### config.mk
export PLATFORM = ihp-sg13g2
export DESIGN_NAME = chord_voice_mixer
export DESIGN_NICKNAME = d
export VERILOG_FILES = /design/src/rtl/chord_voice_mixer_pkg.sv /design/src/rtl/chord_voice_mixer_alloc.sv /design/src/rtl/chord_voice_mixer.sv
export SDC_FILE = /design/constraint.sdc
export NUM_CORES = 1
export LEC_CHECK = 0
export ABC_AREA = 1
export BUFFER_PORTS_ARGS = -buffer_cell sg13g2_buf_2
export CAP_MARGIN = 10
export CORE_UTILIZATION = 52
export DETAILED_ROUTE_END_ITERATION = 10
export PLACE_DENSITY = 0.89
export SLEW_MARGIN = 20
export SYNTH_ARGS = -nofsm -noshare
export SYNTH_HDL_FRONTEND = slang
export SYNTH_SLANG_ARGS = --single-unit
### constraint.sdc
create_clock -name clk -period 2.5 [get_ports clk]
set_input_delay 0.125 -clock clk [delete_from_list [all_inputs] [get_ports clk]]
set_output_delay 0.125 -clock clk [all_outputs]
set_load 0.02 [all_outputs]
### src/rtl/chord_voice_mixer_pkg.sv
// Shared types for the chord voice mixer: mixer FSM state encoding.
package chord_voice_mixer_pkg;

   typedef enum logic [1:0] {
      MIX_IDLE    = 2'd0,
      MIX_COLLECT = 2'd1,
      MIX_SUM     = 2'd2,
      MIX_OUT     = 2'd3
   } mix_state_t;

endpackage

### src/rtl/chord_voice_mixer_alloc.sv
// Voice allocator: lowest-free-voice priority encoder, per-voice beat
// countdown, and the voice_note / voice_active registers.
module chord_voice_mixer_alloc #(
   parameter int NUM_VOICES = 3,
   parameter int NOTE_W     = 6,
   parameter int DUR_W      = 6
) (
   input  logic                         clk,
   input  logic                         rst,
   input  logic                         play_enable,
   input  logic                         load_new_note,
   input  logic [NOTE_W-1:0]            note_to_load,
   input  logic [DUR_W-1:0]             duration_to_load,
   input  logic                         beat,
   output logic                         load_accepted,
   output logic                         load_rejected,
   output logic [NUM_VOICES*NOTE_W-1:0] voice_note,
   output logic [NUM_VOICES-1:0]        voice_active
);

   logic [NUM_VOICES-1:0] free_mask;
   logic [NUM_VOICES-1:0] sel_onehot;
   logic [DUR_W-1:0]      remaining [NUM_VOICES];
   logic                  found;
   logic                  accept;
   logic                  reject;
   logic                  tick;

   // Free mask comes from the registered state, so a voice expiring on this
   // edge is still seen as busy and cannot be reloaded in the same cycle.
   always_comb begin
      free_mask  = ~voice_active;
      sel_onehot = '0;
      found      = 1'b0;
      for (int i = 0; i < NUM_VOICES; i++) begin
         if (free_mask[i] && !found) begin
            sel_onehot[i] = 1'b1;
            found         = 1'b1;
         end
      end
      accept = load_new_note && (duration_to_load != '0) && (|free_mask);
      reject = load_new_note && !accept;
      tick   = beat && play_enable;
   end

   always_ff @(posedge clk or posedge rst) begin
      if (rst) begin
         load_accepted <= 1'b0;
         load_rejected <= 1'b0;
         voice_active  <= '0;
         voice_note    <= '0;
         for (int i = 0; i < NUM_VOICES; i++) remaining[i] <= '0;
      end else begin
         load_accepted <= accept;
         load_rejected <= reject;
         for (int i = 0; i < NUM_VOICES; i++) begin
            if (accept && sel_onehot[i]) begin
               voice_active[i]                 <= 1'b1;
               voice_note[i*NOTE_W +: NOTE_W]  <= note_to_load;
               remaining[i]                    <= duration_to_load;
            end else if (tick && voice_active[i]) begin
               if (remaining[i] == DUR_W'(1)) begin
                  voice_active[i]                <= 1'b0;
                  voice_note[i*NOTE_W +: NOTE_W] <= '0;
                  remaining[i]                   <= '0;
               end else begin
                  remaining[i] <= remaining[i] - 1'b1;
               end
            end
         end
      end
   end

endmodule

### src/rtl/chord_voice_mixer.sv
// N-voice chord engine: allocates notes to voices and mixes the per-voice
// samples into one scaled, saturated sample per request.
module chord_voice_mixer
   import chord_voice_mixer_pkg::*;
#(
   parameter int NUM_VOICES = 3,
   parameter int SAMPLE_W   = 16,
   parameter int NOTE_W     = 6,
   parameter int DUR_W      = 6,
   parameter int MIX_SHIFT  = 2,
   parameter int TIMEOUT    = 255
) (
   input  logic                           clk,
   input  logic                           reset,
   input  logic                           play_enable,
   input  logic                           load_new_note,
   input  logic [NOTE_W-1:0]              note_to_load,
   input  logic [DUR_W-1:0]               duration_to_load,
   output logic                           load_accepted,
   output logic                           load_rejected,
   input  logic                           beat,
   input  logic                           generate_next_sample,
   output logic [NUM_VOICES*NOTE_W-1:0]   voice_note,
   output logic [NUM_VOICES-1:0]          voice_active,
   input  logic [NUM_VOICES*SAMPLE_W-1:0] voice_sample,
   input  logic [NUM_VOICES-1:0]          voice_sample_ready,
   output logic [SAMPLE_W-1:0]            mix_sample,
   output logic                           mix_ready,
   output logic                           sample_overrun,
   output logic                           all_done,
   output logic [1:0]                     mix_state
);

   localparam int AW = SAMPLE_W + $clog2(NUM_VOICES) + 1;
   localparam int IW = $clog2(NUM_VOICES);
   localparam int TW = $clog2(TIMEOUT + 1);
   localparam logic signed [AW-1:0] SAT_MAX = AW'((1 <<< (SAMPLE_W-1)) - 1);
   localparam logic signed [AW-1:0] SAT_MIN = AW'(-(1 <<< (SAMPLE_W-1)));

   mix_state_t                  state, state_next;
   logic [NUM_VOICES-1:0]       got;
   logic signed [SAMPLE_W-1:0]  cap [NUM_VOICES];
   logic [TW-1:0]               timer;
   logic [IW-1:0]               idx;
   logic signed [AW-1:0]        acc, acc_next, shifted;
   logic [SAMPLE_W-1:0]         sat_val;
   logic                        all_got, timed_out, last_voice;

   chord_voice_mixer_alloc #(
      .NUM_VOICES (NUM_VOICES),
      .NOTE_W     (NOTE_W),
      .DUR_W      (DUR_W)
   ) u_alloc (
      .clk              (clk),
      .rst              (reset),
      .play_enable      (play_enable),
      .load_new_note    (load_new_note),
      .note_to_load     (note_to_load),
      .duration_to_load (duration_to_load),
      .beat             (beat),
      .load_accepted    (load_accepted),
      .load_rejected    (load_rejected),
      .voice_note       (voice_note),
      .voice_active     (voice_active)
   );

   assign all_done  = ~|voice_active;
   assign mix_state = state;

   // voice_sample_ready[i] is a valid-only strobe: voice_sample[i] is taken in
   // the cycle it is high during COLLECT; there is no ready back to note_player.
   always_comb begin
      state_next = state;
      all_got    = &(got | voice_sample_ready | ~voice_active);
      timed_out  = (timer == TW'(TIMEOUT));
      last_voice = (idx == IW'(NUM_VOICES - 1));
      acc_next   = acc + AW'(cap[idx]);
      shifted    = acc_next >>> MIX_SHIFT;
      if (shifted > SAT_MAX)      sat_val = SAT_MAX[SAMPLE_W-1:0];
      else if (shifted < SAT_MIN) sat_val = SAT_MIN[SAMPLE_W-1:0];
      else                        sat_val = shifted[SAMPLE_W-1:0];
      case (state)
         MIX_IDLE:    if (generate_next_sample) state_next = MIX_COLLECT;
         MIX_COLLECT: if (all_got || timed_out) state_next = MIX_SUM;
         MIX_SUM:     if (last_voice) state_next = MIX_OUT;
         MIX_OUT:     state_next = MIX_IDLE;
         default:     state_next = MIX_IDLE;
      endcase
   end

   always_ff @(posedge clk or posedge reset) begin
      if (reset) begin
         state          <= MIX_IDLE;
         got            <= '0;
         timer          <= '0;
         idx            <= '0;
         acc            <= '0;
         mix_sample     <= '0;
         mix_ready      <= 1'b0;
         sample_overrun <= 1'b0;
         for (int i = 0; i < NUM_VOICES; i++) cap[i] <= '0;
      end else begin
         state          <= state_next;
         mix_ready      <= 1'b0;
         sample_overrun <= generate_next_sample && (state != MIX_IDLE);
         case (state)
            MIX_IDLE: begin
               if (generate_next_sample) begin
                  got   <= '0;
                  timer <= '0;
                  for (int i = 0; i < NUM_VOICES; i++) cap[i] <= '0;
               end
            end
            MIX_COLLECT: begin
               if (!timed_out) timer <= timer + 1'b1;
               for (int i = 0; i < NUM_VOICES; i++) begin
                  if (voice_sample_ready[i] && !got[i]) begin
                     cap[i] <= voice_sample[i*SAMPLE_W +: SAMPLE_W];
                     got[i] <= 1'b1;
                  end
               end
               if (all_got || timed_out) begin
                  acc <= '0;
                  idx <= '0;
               end
            end
            MIX_SUM: begin
               acc <= acc_next;
               idx <= idx + 1'b1;
               // Result registered on the last add so mix_ready is visible in OUT.
               if (last_voice) begin
                  mix_sample <= sat_val;
                  mix_ready  <= 1'b1;
               end
            end
            default: ;
         endcase
      end
   end

endmodule

== After elaboration in Yosys (flattened, before gate mapping) ==
Index checks and enable logic that the tools add are counted.

* Bits of input ports: 69
* Bits in registers: 141
* Output and inout port bits: 44

* Reduce and logical (&&, ||, !) cells: 48
* Eq/ne operators: 15
* Bitwise logic cells: 4
* Muxes and demuxes: 59
* $add $sub $neg: 6
* Order comparisons: 3

{| class="wikitable"
|+ Operators by type and width
! kind !! count
|-
| 2-to-1 mux 16 bit || 7
|-
| 2-to-1 mux 6 bit || 18
|-
| case mux 48 bit (2 select lines) || 1
|-
| 2-to-1 mux 48 bit || 1
|-
| case mux 19 bit (2 select lines) || 1
|-
| binary-select mux 16 bit (select 2 bit) || 1
|-
| adder 19 x 16 -> 19 bit || 1
|-
| 2-to-1 mux 19 bit || 1
|-
| equality test 6 x 1 -> 1 bit (second input constant) || 3
|-
| 2-to-1 mux 1 bit || 18
|-
| AND reduction 3 bit || 6
|-
| nonzero test 2 bit || 9
|-
| subtractor 6 x 1 -> 6 bit (second input constant) || 3
|-
| > comparator 17 x 16 -> 1 bit (second input constant) || 1
|-
| less-than comparator 17 x 16 -> 1 bit (second input constant) || 1
|-
| logical AND 1 bit || 16
|-
| 2-to-1 mux 8 bit || 2
|-
| case mux 8 bit (2 select lines) || 1
|-
| != test 2 bit (second input constant) || 7
|-
| AND reduction 2 bit || 5
|-
| adder 8 x 1 -> 8 bit (second input constant) || 1
|-
| equality test 8 bit (second input constant) || 1
|-
| 2-to-1 mux 2 bit || 4
|-
| case mux 2 bit (4 select lines) || 1
|-
| 15 further kinds || 25
|}

== Longest topological paths before layout ==
Gate-level depths: netlist of the first run.

* Word-level depth: 11
* Depth in mapped cells: 35
* Depth with buffers taken out: 32

== Hierarchy ==
Synthesis of the first run repeated with hierarchy kept, for this count alone.

* Cell total of the unflattened synthesis: 930
* Area total of the unflattened synthesis: 13,511.8 um^2

{| class="wikitable"
|+ By module, submodules not included
! module !! seq. area each (um^2) !! cells an instance !! times used !! area each (um^2)
|-
| chord_voice_mixer || 4,898.9 || 664 || 1 || 9,603.6
|-
| chord_voice_mixer_alloc || 2,008.5 || 266 || 1 || 3,908.2
|}

== Worst setup path before layout of the first run ==
OpenSTA, ideal clock, no wires.

* Path kind: register to register
* Start: reg idx[1]
* End: reg mix_sample[13]
* Clock period less this slack: 2.243 ns
* Setup slack: 0.257 ns
* Stages on the path, launching flop included: 34
* Buffers on the path: 4
* Arrival time: 2.126 ns
* Path through: dfrbpq_1 -> buf_16 -> inv_8 -> nor2_2 -> buf_8 -> nand2_2 -> nand2_2 -> nand2_2 -> o21ai_1 -> nand2_2 -> nand2_2 -> nand2_2 -> nand2_2 -> nand2_2 -> nand2_2 -> nand3_1 -> nand2_2 -> nand2_2 -> nand2_2 -> nand2_2 -> nand2_2 -> nand2_2 -> nand2_2 -> nand2_2 -> nand2_2 -> nand3_1 -> nand2_2 -> xnor2_1 -> nand3_1 -> buf_4 -> buf_8 -> nand2_2 -> nand2_2 -> nand2_2

* Cells in the longest elaborated chain, start to end: 8
* Elaborated cells on any way between the ends: 11
* Classes of those cells: add/sub (1); order compare (2); eq/ne (1); mux (5); bitwise (1); reduce/logical (1)

{| class="wikitable"
|+ Ends and longest elaborated chain
! what !! line !! source
|-
| start: declaration || chord_voice_mixer.sv:44 || <nowiki>logic [IW-1:0] idx;</nowiki>
|-
| start signal: assignment || chord_voice_mixer.sv:129 || <nowiki>idx <= idx + 1'b1;</nowiki>
|-
| inverter 2 -> 3 bit (not written as such) || chord_voice_mixer.sv:77 || <nowiki>acc_next = acc + AW'(cap[idx]);</nowiki>
|-
| binary-select mux 16 bit (select 2 bit) || chord_voice_mixer.sv:77 ||
|-
| 2-to-1 mux 16 bit (not written as such) (2 in a row) || chord_voice_mixer.sv:77 ||
|-
| adder 19 x 16 -> 19 bit || chord_voice_mixer.sv:77 ||
|-
| less-than comparator 17 x 16 -> 1 bit || chord_voice_mixer.sv:80 || <nowiki>else if (shifted < SAT_MIN) sat_val = SAT_MIN[SAMPLE_W-1:0];</nowiki>
|-
| 2-to-1 mux 16 bit || chord_voice_mixer.sv:80 ||
|-
| 2-to-1 mux 16 bit || chord_voice_mixer.sv:79 || <nowiki>if (shifted > SAT_MAX) sat_val = SAT_MAX[SAMPLE_W-1:0];</nowiki>
|-
| end signal: assignment || chord_voice_mixer.sv:132 || <nowiki>mix_sample <= sat_val;</nowiki>
|-
| end: declaration || chord_voice_mixer.sv:27 || <nowiki>output logic [SAMPLE_W-1:0] mix_sample,</nowiki>
|}

Parallel ways exist; a longest one is shown, timed or not. The select of a mux whose other input is x is not followed.
A chain may end at the register's enable or synchronous reset.

== Worst setup path after layout of the first run ==
* Start: reg idx[1]
* End: reg mix_sample[3]

The elaborated chain is that of the path after synthesis.

==> results_dict.tcl, run 1 <==
set metrics [dict create \
    period_share_pct 104 \
    wl_per_cell_microns 26.0 \
    cts_tree "built" \
    taps 0 \
    syn_avg_cell_area_sq_um 14.8 \
    ios 113 \
    period_needed_ns 2.59 \
    cp.arrival_ns 2.85 \
    utilization_pct 70.6 \
    ant_nets 0 \
    mostFrequentLayoutCell "nand2_1" \
    grt_util_all_layers_pct 10.6 \
    fin_hold_ws_ns 0.0771 \
    antenna_found_initial 0 \
    cp_common_cell "buf_1" \
    metal4WireLength_microns 2570 \
    io_buffers 112 \
    drc 0 \
    drt_iter0_markers 498 \
    ys_types 30 \
    status "finished, violations left" \
    cp.required_ns 2.76 \
    die_height_microns 194 \
    end_kind "flip-flop" \
    clock_path_buffers 3 \
    syn2layout_area_growth_pct 31.7 \
    overflow 0 \
    routed-wl-metal3_microns 12000 \
    gp_congestion 0.559 \
    fmax_ghz 0.386 \
    slew_headroom_pct 78.4 \
    hold_path.class "in2reg" \
    start_util_pct 53.6 \
    insertedDiodeCount 0 \
    clock_skew_ns 0.0109 \
    timing_worst_setup_path_type "reg2reg" \
    cp_num_buf_inv 16 \
    tightestPinTransition_ns 0.542 \
    wl_metal2_microns 16400 \
    synthCells 889 \
    clk_latency_ns 0.38 \
    numClockSinks 141 \
    total_power_mw 11.3 \
    routed_wl_microns 31100 \
    setup_viol 2 \
    ir_worst_vdd_uv 21900 \
    cts.reportedPaths.clkPinSlew_ns 0.03 \
    htreeDepth 5 \
    rsz0062_at_grt "true" \
    grt_max_degree 17 \
    fin_nets 1252 \
    static-leakage-power_nw 608 \
    root_buffer "buf_8" \
    crit_family "buffers and inverters" \
    ys_ff_latch 141 \
    power.density_nw_per_um2 653 \
    ys_seq_area_share_pct 52.5 \
    cts_made_buffers 49 \
    grt_pass1_wl_microns 45500 \
    row_count 41 \
    drv_slew 0 \
    pre_cts_slack_ns -0.0776 \
    critPathLaunchType "flip-flop" \
    routed_via_density 5.88 \
    coreArea_sq_um 24500 \
    failed_checks "max-fanout violations, negative setup slack" \
    critical_path.max_fanout 8 \
    hold_violations 0 \
    critPathSlowestCell "dfrbpq_2" \
    drv_cap 0 \
    ys_top_cells_by_area "dfrbpq_1, nand2_1, o21ai_1" \
    synth_area_sq_um 13200 \
    syn_nets 958 \
    critPathMaxStageDelay_ns 0.21 \
    drive_above_1_share_pct 21.2 \
    hpwl_microns 19900 \
    synth_area_leader_cell "dfrbpq_1" \
    dieArea_sq_um 37700 \
    final_cell_mix "nand2_1, inv_1, o21ai_1" \
    drv_fanout 1 \
    yosysWarningCount 1 \
    routed-via-count 7021 \
    grt_pass1_vias 6720 \
    dr.pass1.iters 5 \
    yosys.area.top_type_share_pct 52.5 \
    die_w_microns 194 \
    fin_ws_ns -0.0896 \
]
## where the power goes
| part | total (mW) | internal (mW) | switching, mW |
|---|---|---|---|
| Sequential | 4.74 | 4.35 | 0.384 |
| Combinational | 3.83 | 1.50 | 2.33 |
| Clock | 2.76 | 1.91 | 0.849 |
## layer usage
metal   share of wire, %  global-route usage, %  up-vias
Metal1                 -                      -     3509
Metal2                53                   28.1     3161
Metal3                39                   15.1      341
Metal4               8.3                  0.662       10
Metal5              0.42                      0        -
## synth_stat cells (all sizes together)
library cell	n
nand2	240
a22oi	9
nor2	42
or2	9
nor3	15
dfrbpq	141
nand2b	23
o21ai	147
a21o	1
xor2	11
nand3b	2
and2	3
nand4	2
nor2b	9
a21oi	23
nand3	23
buf	26
xnor2	19
nor4	1
inv	143
## per-stage QoR
| step | instance area [sq um] | instances | TNS (ns) |
|---|---|---|---|
| 4_1_cts | 16900 | 1160 | 0 |
| 3_3_place_gp | 14300 | 1033 | 0 |
| 3_5_place_dp | 14300 | 1033 | -1.00 |
| 2_1_floorplan | 13200 | 889 | 0 |
| 6_report | 17300 | 1194 | -0.106 |
| 5_1_grt | 17300 | 1194 | -2.03 |
## path summary, 6_finish.rpt
check,startpoint,endpoint,slack (ns),cells after the start
min reg2reg,cap[29],cap[29],0.28,2
max reg2reg,idx[1],mix_sample[3],-0.09,29
max,idx[1],mix_sample[3],-0.09,29
min in group asynchronous,reset,cap[12],0.40,3
min,voice_sample_ready[0],cap[39],0.08,5
max in group asynchronous,reset,mix_sample[8],1.32,6
## timing repair
action | 4_1_cts | 5_1_grt
setup endpoints to repair | 15 | 16
endpoints found under the hold margin | 81 | 1
gates resized for setup | 2 | 33
pin swaps | 4 | 12
setup buffers | 3 | 33
hold buffers | 62 | 1
gates cloned | 0 | 0
## sequential cells by signal, summed over array words and instances (netlist names), 2 cells and up
name / count
acc: 19
idx: 2
u_alloc.remaining: 18
cap: 48
got: 3
mix_sample: 16
mix_state: 2
timer: 8
u_alloc.voice_active: 3
u_alloc.voice_note: 18
## area by class of cell
cell class / instances / area (sq um)
fillers: 1059 / 7210
flip-flops and latches: 141 / 6910
multi-input cells: 579 / 5210
repair buffers: 269 / 2840
clock buffers: 49 / 1500
inverters: 143 / 800
clock inverters: 13 / 70.8
## cell families after synthesis
logic type / synth area share (%)
xor+xnor: 3.31
buf+inv: 8.46
simple gates: 23.2
flops: 52.5
compound gates: 12.5
## tightest hold or removal path: stages
cell and delay, ns:
buf_2 0.06, inv_1 0.05, nor3_1 0.05, inv_1 0.07, o21ai_1 0.06
Note: power is estimated with default switching activity, not from simulation.
==> run 2, diff against run 1 <==
--- a/config.mk
+++ b/config.mk
@@ -8,6 +8,7 @@
 export ABC_AREA = 1
 export BUFFER_PORTS_ARGS = -buffer_cell sg13g2_buf_2
 export CAP_MARGIN = 10
+export CORE_ASPECT_RATIO = 1.5
 export CORE_UTILIZATION = 52
 export DETAILED_ROUTE_END_ITERATION = 10
 export PLACE_DENSITY = 0.89
==> results_dict.tcl, run 2 (synthesized netlist as in run 1, its figures left out) <==
set metrics [dict create \
    whs_path_depth 3 \
    htreeDepth 5 \
    grt_pass1_vias 6742 \
    clock_skew_ns 0.0143 \
    drv_cap 0 \
    critPathMaxStageDelay_ns 0.21 \
    hold_path.class "in2reg" \
    status "finished, violations left" \
    fillers 1062 \
    fin_hold_ws_ns 0.0207 \
    final_cell_mix "nand2_1, inv_1, o21ai_1" \
    fmax_ghz 0.394 \
    insertedDiodeCount 0 \
    fin_ws_ns -0.0372 \
    grt_pass1_wl_microns 45900 \
    cp.required_ns 2.75 \
    mostFrequentLayoutCell "nand2_1" \
    routed-via-count 7144 \
    routed_wl_microns 30100 \
    cp_common_cell "nand2_2" \
    whs_endpoint "u_alloc.remaining[15]" \
    taps 0 \
    die_w_microns 165 \
    grt_max_degree 17 \
    drv_fanout 1 \
    critPathSlowestCell "dfrbpq_2" \
    coreArea_sq_um 25000 \
    root_buffer "buf_8" \
    place_inst 1035 \
    ios 113 \
    cts.reportedPaths.clkPinSlew_ns 0.03 \
    fin_nets 1237 \
    metal4WireLength_microns 2980 \
    reg2reg_depth 33 \
    cp.arrival_ns 2.78 \
    total_power_mw 11.2 \
    critical_path.max_fanout 8 \
    top_layer_used "Metal5" \
    failed_checks "max-fanout violations, negative setup slack" \
    syn2layout_area_growth_pct 30.9 \
    row_count 51 \
    drc 0 \
    grt_util_all_layers_pct 10.6 \
    period_needed_ns 2.54 \
    antenna_found_initial 0 \
    regMostFlops "cap" \
    hold_start "duration_to_load[3]" \
    start_util_pct 52.7 \
    static-leakage-power_nw 646 \
    tightestPinTransition_ns 0.519 \
    overflow 0 \
    r2r-start "idx[0]" \
    numClockSinks 141 \
    drive_above_1_share_pct 20.9 \
    die_height_microns 230 \
    hpwl_microns 20100 \
    io_buffers 112 \
    timing_worst_setup_path_type "reg2reg" \
    largest_reg_flops 48 \
    dr.pass1.iters 5 \
    wl_metal2_microns 16100 \
    stdcell_count 1179 \
    final-seq-area_sq_um 6910 \
    finish.instance_area_sq_um 17200 \
    drv_slew 0 \
    clock_path_buffers 3 \
    ant_nets 0 \
    reg.largest.list "cap x48, acc x19" \
    regToRegSetupSlack_ns -0.04 \
    critPathLaunchType "flip-flop" \
    tns_ns -0.187 \
    routed_via_density 6.06 \
    gp_congestion 0.544 \
    slew_headroom_pct 79.3 \
    clk_latency_ns 0.37 \
    multi_input_area_sq_um 5200 \
    power.density_nw_per_um2 652 \
    cts_made_buffers 49 \
    ir_worst_vdd_uv 12900 \
    utilization_pct 69.0 \
    pre_cts_slack_ns -0.0435 \
    r2r-end "mix_sample[1]" \
    dpl_cell_area_sq_um 14300 \
    period_share_pct 101 \
    end_kind "flip-flop" \
    cts_tree "built" \
    hold_violations 0 \
    setup_viol 12 \
    routed-wl-metal3_microns 11000 \
    wl_per_cell_microns 25.5 \
    rsz0062_at_grt "true" \
    drt_iter0_markers 541 \
    dieArea_sq_um 37900 \
]
-- run 2: cell count changes in the layout (fill, tap and decap cells not counted), sizes merged --
| cell | previous run | this run |
|---|---|---|
| buf | 255 | 242 |
| dlygate4sd3 | 63 | 61 |
-- run 2: worst max path at each step --
stage	start	to	slack (ns)	depth (start not counted)
6_report	idx[0]	mix_sample[1]	-0.04	33
5_1_grt	idx[0]	mix_sample[12]	-0.18	29
4_1_cts	idx[0]	mix_sample[5]	0.01	33
3_5_place_dp	idx[0]	mix_sample[7]	-0.04	30
3_3_place_gp	idx[0]	mix_sample[0]	0.08	30
2_1_floorplan	idx[1]	mix_sample[13]	0.26	33
-- run 2: final cells by class --
cell class / count / share of cell area, %
timing repair buffer: 254 / 16.0
clock inverter: 13 / 0.410
clock buffer: 49 / 8.72
inverter: 143 / 4.64
sequential: 141 / 40.1
multi-input combinational: 579 / 30.2
-- run 2: routing by layer --
layer   track usage, %  vias up
Metal5               0        -
Metal4            1.05        6
Metal3            13.9      426
Metal2            29.3     3226
Metal1               -     3486
-- run 2: worst max-delay path: cells and delay by family (launching register included) --
kind,cells,cell delay [ns]
AND/OR/NAND/NOR,27,1.59
AO/OA/AOI/OAI,1,0.16
buffers and inverters,4,0.36
XOR/XNOR,1,0.14
flip-flops,1,0.21
-- run 2: what timing repair did --
item / CTS / global route
setup endpoints to repair: 14 / 16
hold buffers: 61 / 0
gates resized for setup: 1 / 24
setup buffers: 2 / 19
pin swaps: 2 / 23
gates cloned: 0 / 0
hold endpoints to repair: 77 / 0
-- run 2: report_power, final --
group | internal [mW] | switching [mW] | total [mW]
Clock | 1.91 | 0.821 | 2.73
Combinational | 1.51 | 2.27 | 3.78
Sequential | 4.35 | 0.388 | 4.74
==> run 3, diff against run 2 <==
--- a/config.mk
+++ b/config.mk
@@ -12,7 +12,7 @@
 export CORE_UTILIZATION = 52
 export DETAILED_ROUTE_END_ITERATION = 10
 export PLACE_DENSITY = 0.89
-export SLEW_MARGIN = 20
+export SKIP_LAST_GASP = 1
 export SYNTH_ARGS = -nofsm -noshare
 export SYNTH_HDL_FRONTEND = slang
 export SYNTH_SLANG_ARGS = --single-unit
==> results_dict.tcl, run 3 (synthesized netlist as in run 1, its figures left out) <==
set metrics [dict create \
    utilization_pct 69.0 \
    start_util_pct 52.7 \
    taps 0 \
    grt_pass1_vias 6742 \
    grt_util_all_layers_pct 10.6 \
    ir_worst_vdd_uv 12900 \
    stdcell_count 1179 \
    ant_nets 0 \
    timing_worst_setup_path_type "reg2reg" \
    mostFrequentLayoutCell "nand2_1" \
    drc 0 \
    total_power_mw 11.2 \
    ios 113 \
    drv_cap 0 \
    root_buffer "buf_8" \
    critPathMaxStageDelay_ns 0.21 \
    clk_latency_ns 0.37 \
    finish.instance_area_sq_um 17200 \
    fin_hold_ws_ns 0.0217 \
    drt_iter0_markers 522 \
    drv_slew 0 \
    drive_above_1_share_pct 20.8 \
    gp_congestion 0.544 \
    static-leakage-power_nw 646 \
    grt_pass1_wl_microns 45900 \
    routed-via-count 7116 \
    numClockSinks 141 \
    cts.reportedPaths.clkPinSlew_ns 0.03 \
    hpwl_microns 20100 \
    pre_cts_slack_ns -0.0435 \
    fin_nets 1237 \
    wl_per_cell_microns 25.5 \
    grt_max_degree 17 \
    period_share_pct 101 \
    io_buffers 112 \
    row_count 51 \
    end_kind "flip-flop" \
    hold_violations 0 \
    period_needed_ns 2.52 \
    reg.largest.list "cap x48, acc x19" \
    clock_skew_ns 0.0137 \
    tns_ns -0.0786 \
    die_height_microns 230 \
    slew_headroom_pct 79.2 \
    critPathLaunchType "flip-flop" \
    status "finished, violations left" \
    rsz0062_at_grt "true" \
    critPathSlowestCell "dfrbpq_2" \
    die_w_microns 165 \
    clock_path_buffers 3 \
    routed_via_density 6.04 \
    power.density_nw_per_um2 652 \
    setup_viol 7 \
    cp_common_cell "nand2_2" \
    cp.required_ns 2.75 \
    regMostFlops "cap" \
    drv_fanout 1 \
    dpl_cell_area_sq_um 14300 \
    dieArea_sq_um 37900 \
    routed_wl_microns 30100 \
    critical_path.max_fanout 8 \
    dr.pass1.iters 5 \
    fin_ws_ns -0.0241 \
    coreArea_sq_um 25000 \
    overflow 0 \
    fmax_ghz 0.396 \
    cts_tree "built" \
    cts_made_buffers 49 \
    failed_checks "max-fanout violations, negative setup slack" \
    largest_reg_flops 48 \
    htreeDepth 5 \
    antenna_found_initial 0 \
    insertedDiodeCount 0 \
    cp.arrival_ns 2.77 \
    tightestPinTransition_ns 0.522 \
    final_cell_mix "nand2_1, inv_1, o21ai_1" \
    hold_path.class "in2reg" \
    place_inst 1035 \
    syn2layout_area_growth_pct 30.9 \
]
run 3: cell types whose count changed in the layout (fill, tap and decap cells not counted):
cell | previous run | this run
nand2_1 | 179 | 180
nand2_2 | 61 | 60
run 3: what timing repair did:
item                       4_1_cts  5_1_grt
hold endpoints to repair        77        0
pin swaps                        2       23
hold buffers                    61        0
setup endpoints to repair       14       16
setup buffers                    2       19
resized for setup                1       23
run 3: final timing paths:
| kind | start | to | slack [ns] | depth (start not counted) |
|---|---|---|---|---|
| worst max-delay path | idx[0] | mix_sample[1] | -0.02 | 33 |
| worst min-delay path | duration_to_load[3] | u_alloc.remaining[15] | 0.02 | 3 |
| worst max register to register | idx[0] | mix_sample[1] | -0.02 | 33 |
| worst min register to register | cap[29] | cap[29] | 0.29 | 2 |
| max in group asynchronous | reset | cap[5] | 1.72 | 5 |
| min in group asynchronous | reset | u_alloc.load_rejected | 0.03 | 2 |
run 3: area by class of cell:
type / count / area, sq um
sequential: 141 / 6910
multi-input combinational: 579 / 5200
fill: 1061 / 7750
inverter: 143 / 800
timing repair buffer: 254 / 2750
clock inverter: 13 / 70.8
clock buffer: 49 / 1500
run 3: report_power, final:
group / total, mW / switching (mW) / internal (mW)
registers: 4.74 / 0.387 / 4.35
clock network: 2.73 / 0.820 / 1.91
logic: 3.77 / 2.27 / 1.50
run 3: layer usage:
layer | wire, microns | part of all wire (%) | vias up | GRT usage (%)
Metal4 | 2990 | 9.9 | 2 | 1.05
Metal2 | 16100 | 54 | 3210 | 29.3
Metal5 | 9 | 0.030 | - | 0
Metal3 | 11000 | 37 | 421 | 13.9
Metal1 | - | - | 3483 | -
run 3: critical path, delay by kind of cell (launching register included):
family	cells	cell delay, ns
XOR/XNOR	1	0.14
AND/OR/NAND/NOR	27	1.58
buffers and inverters	4	0.36
flip-flops	1	0.21
AO/OA/AOI/OAI	1	0.16
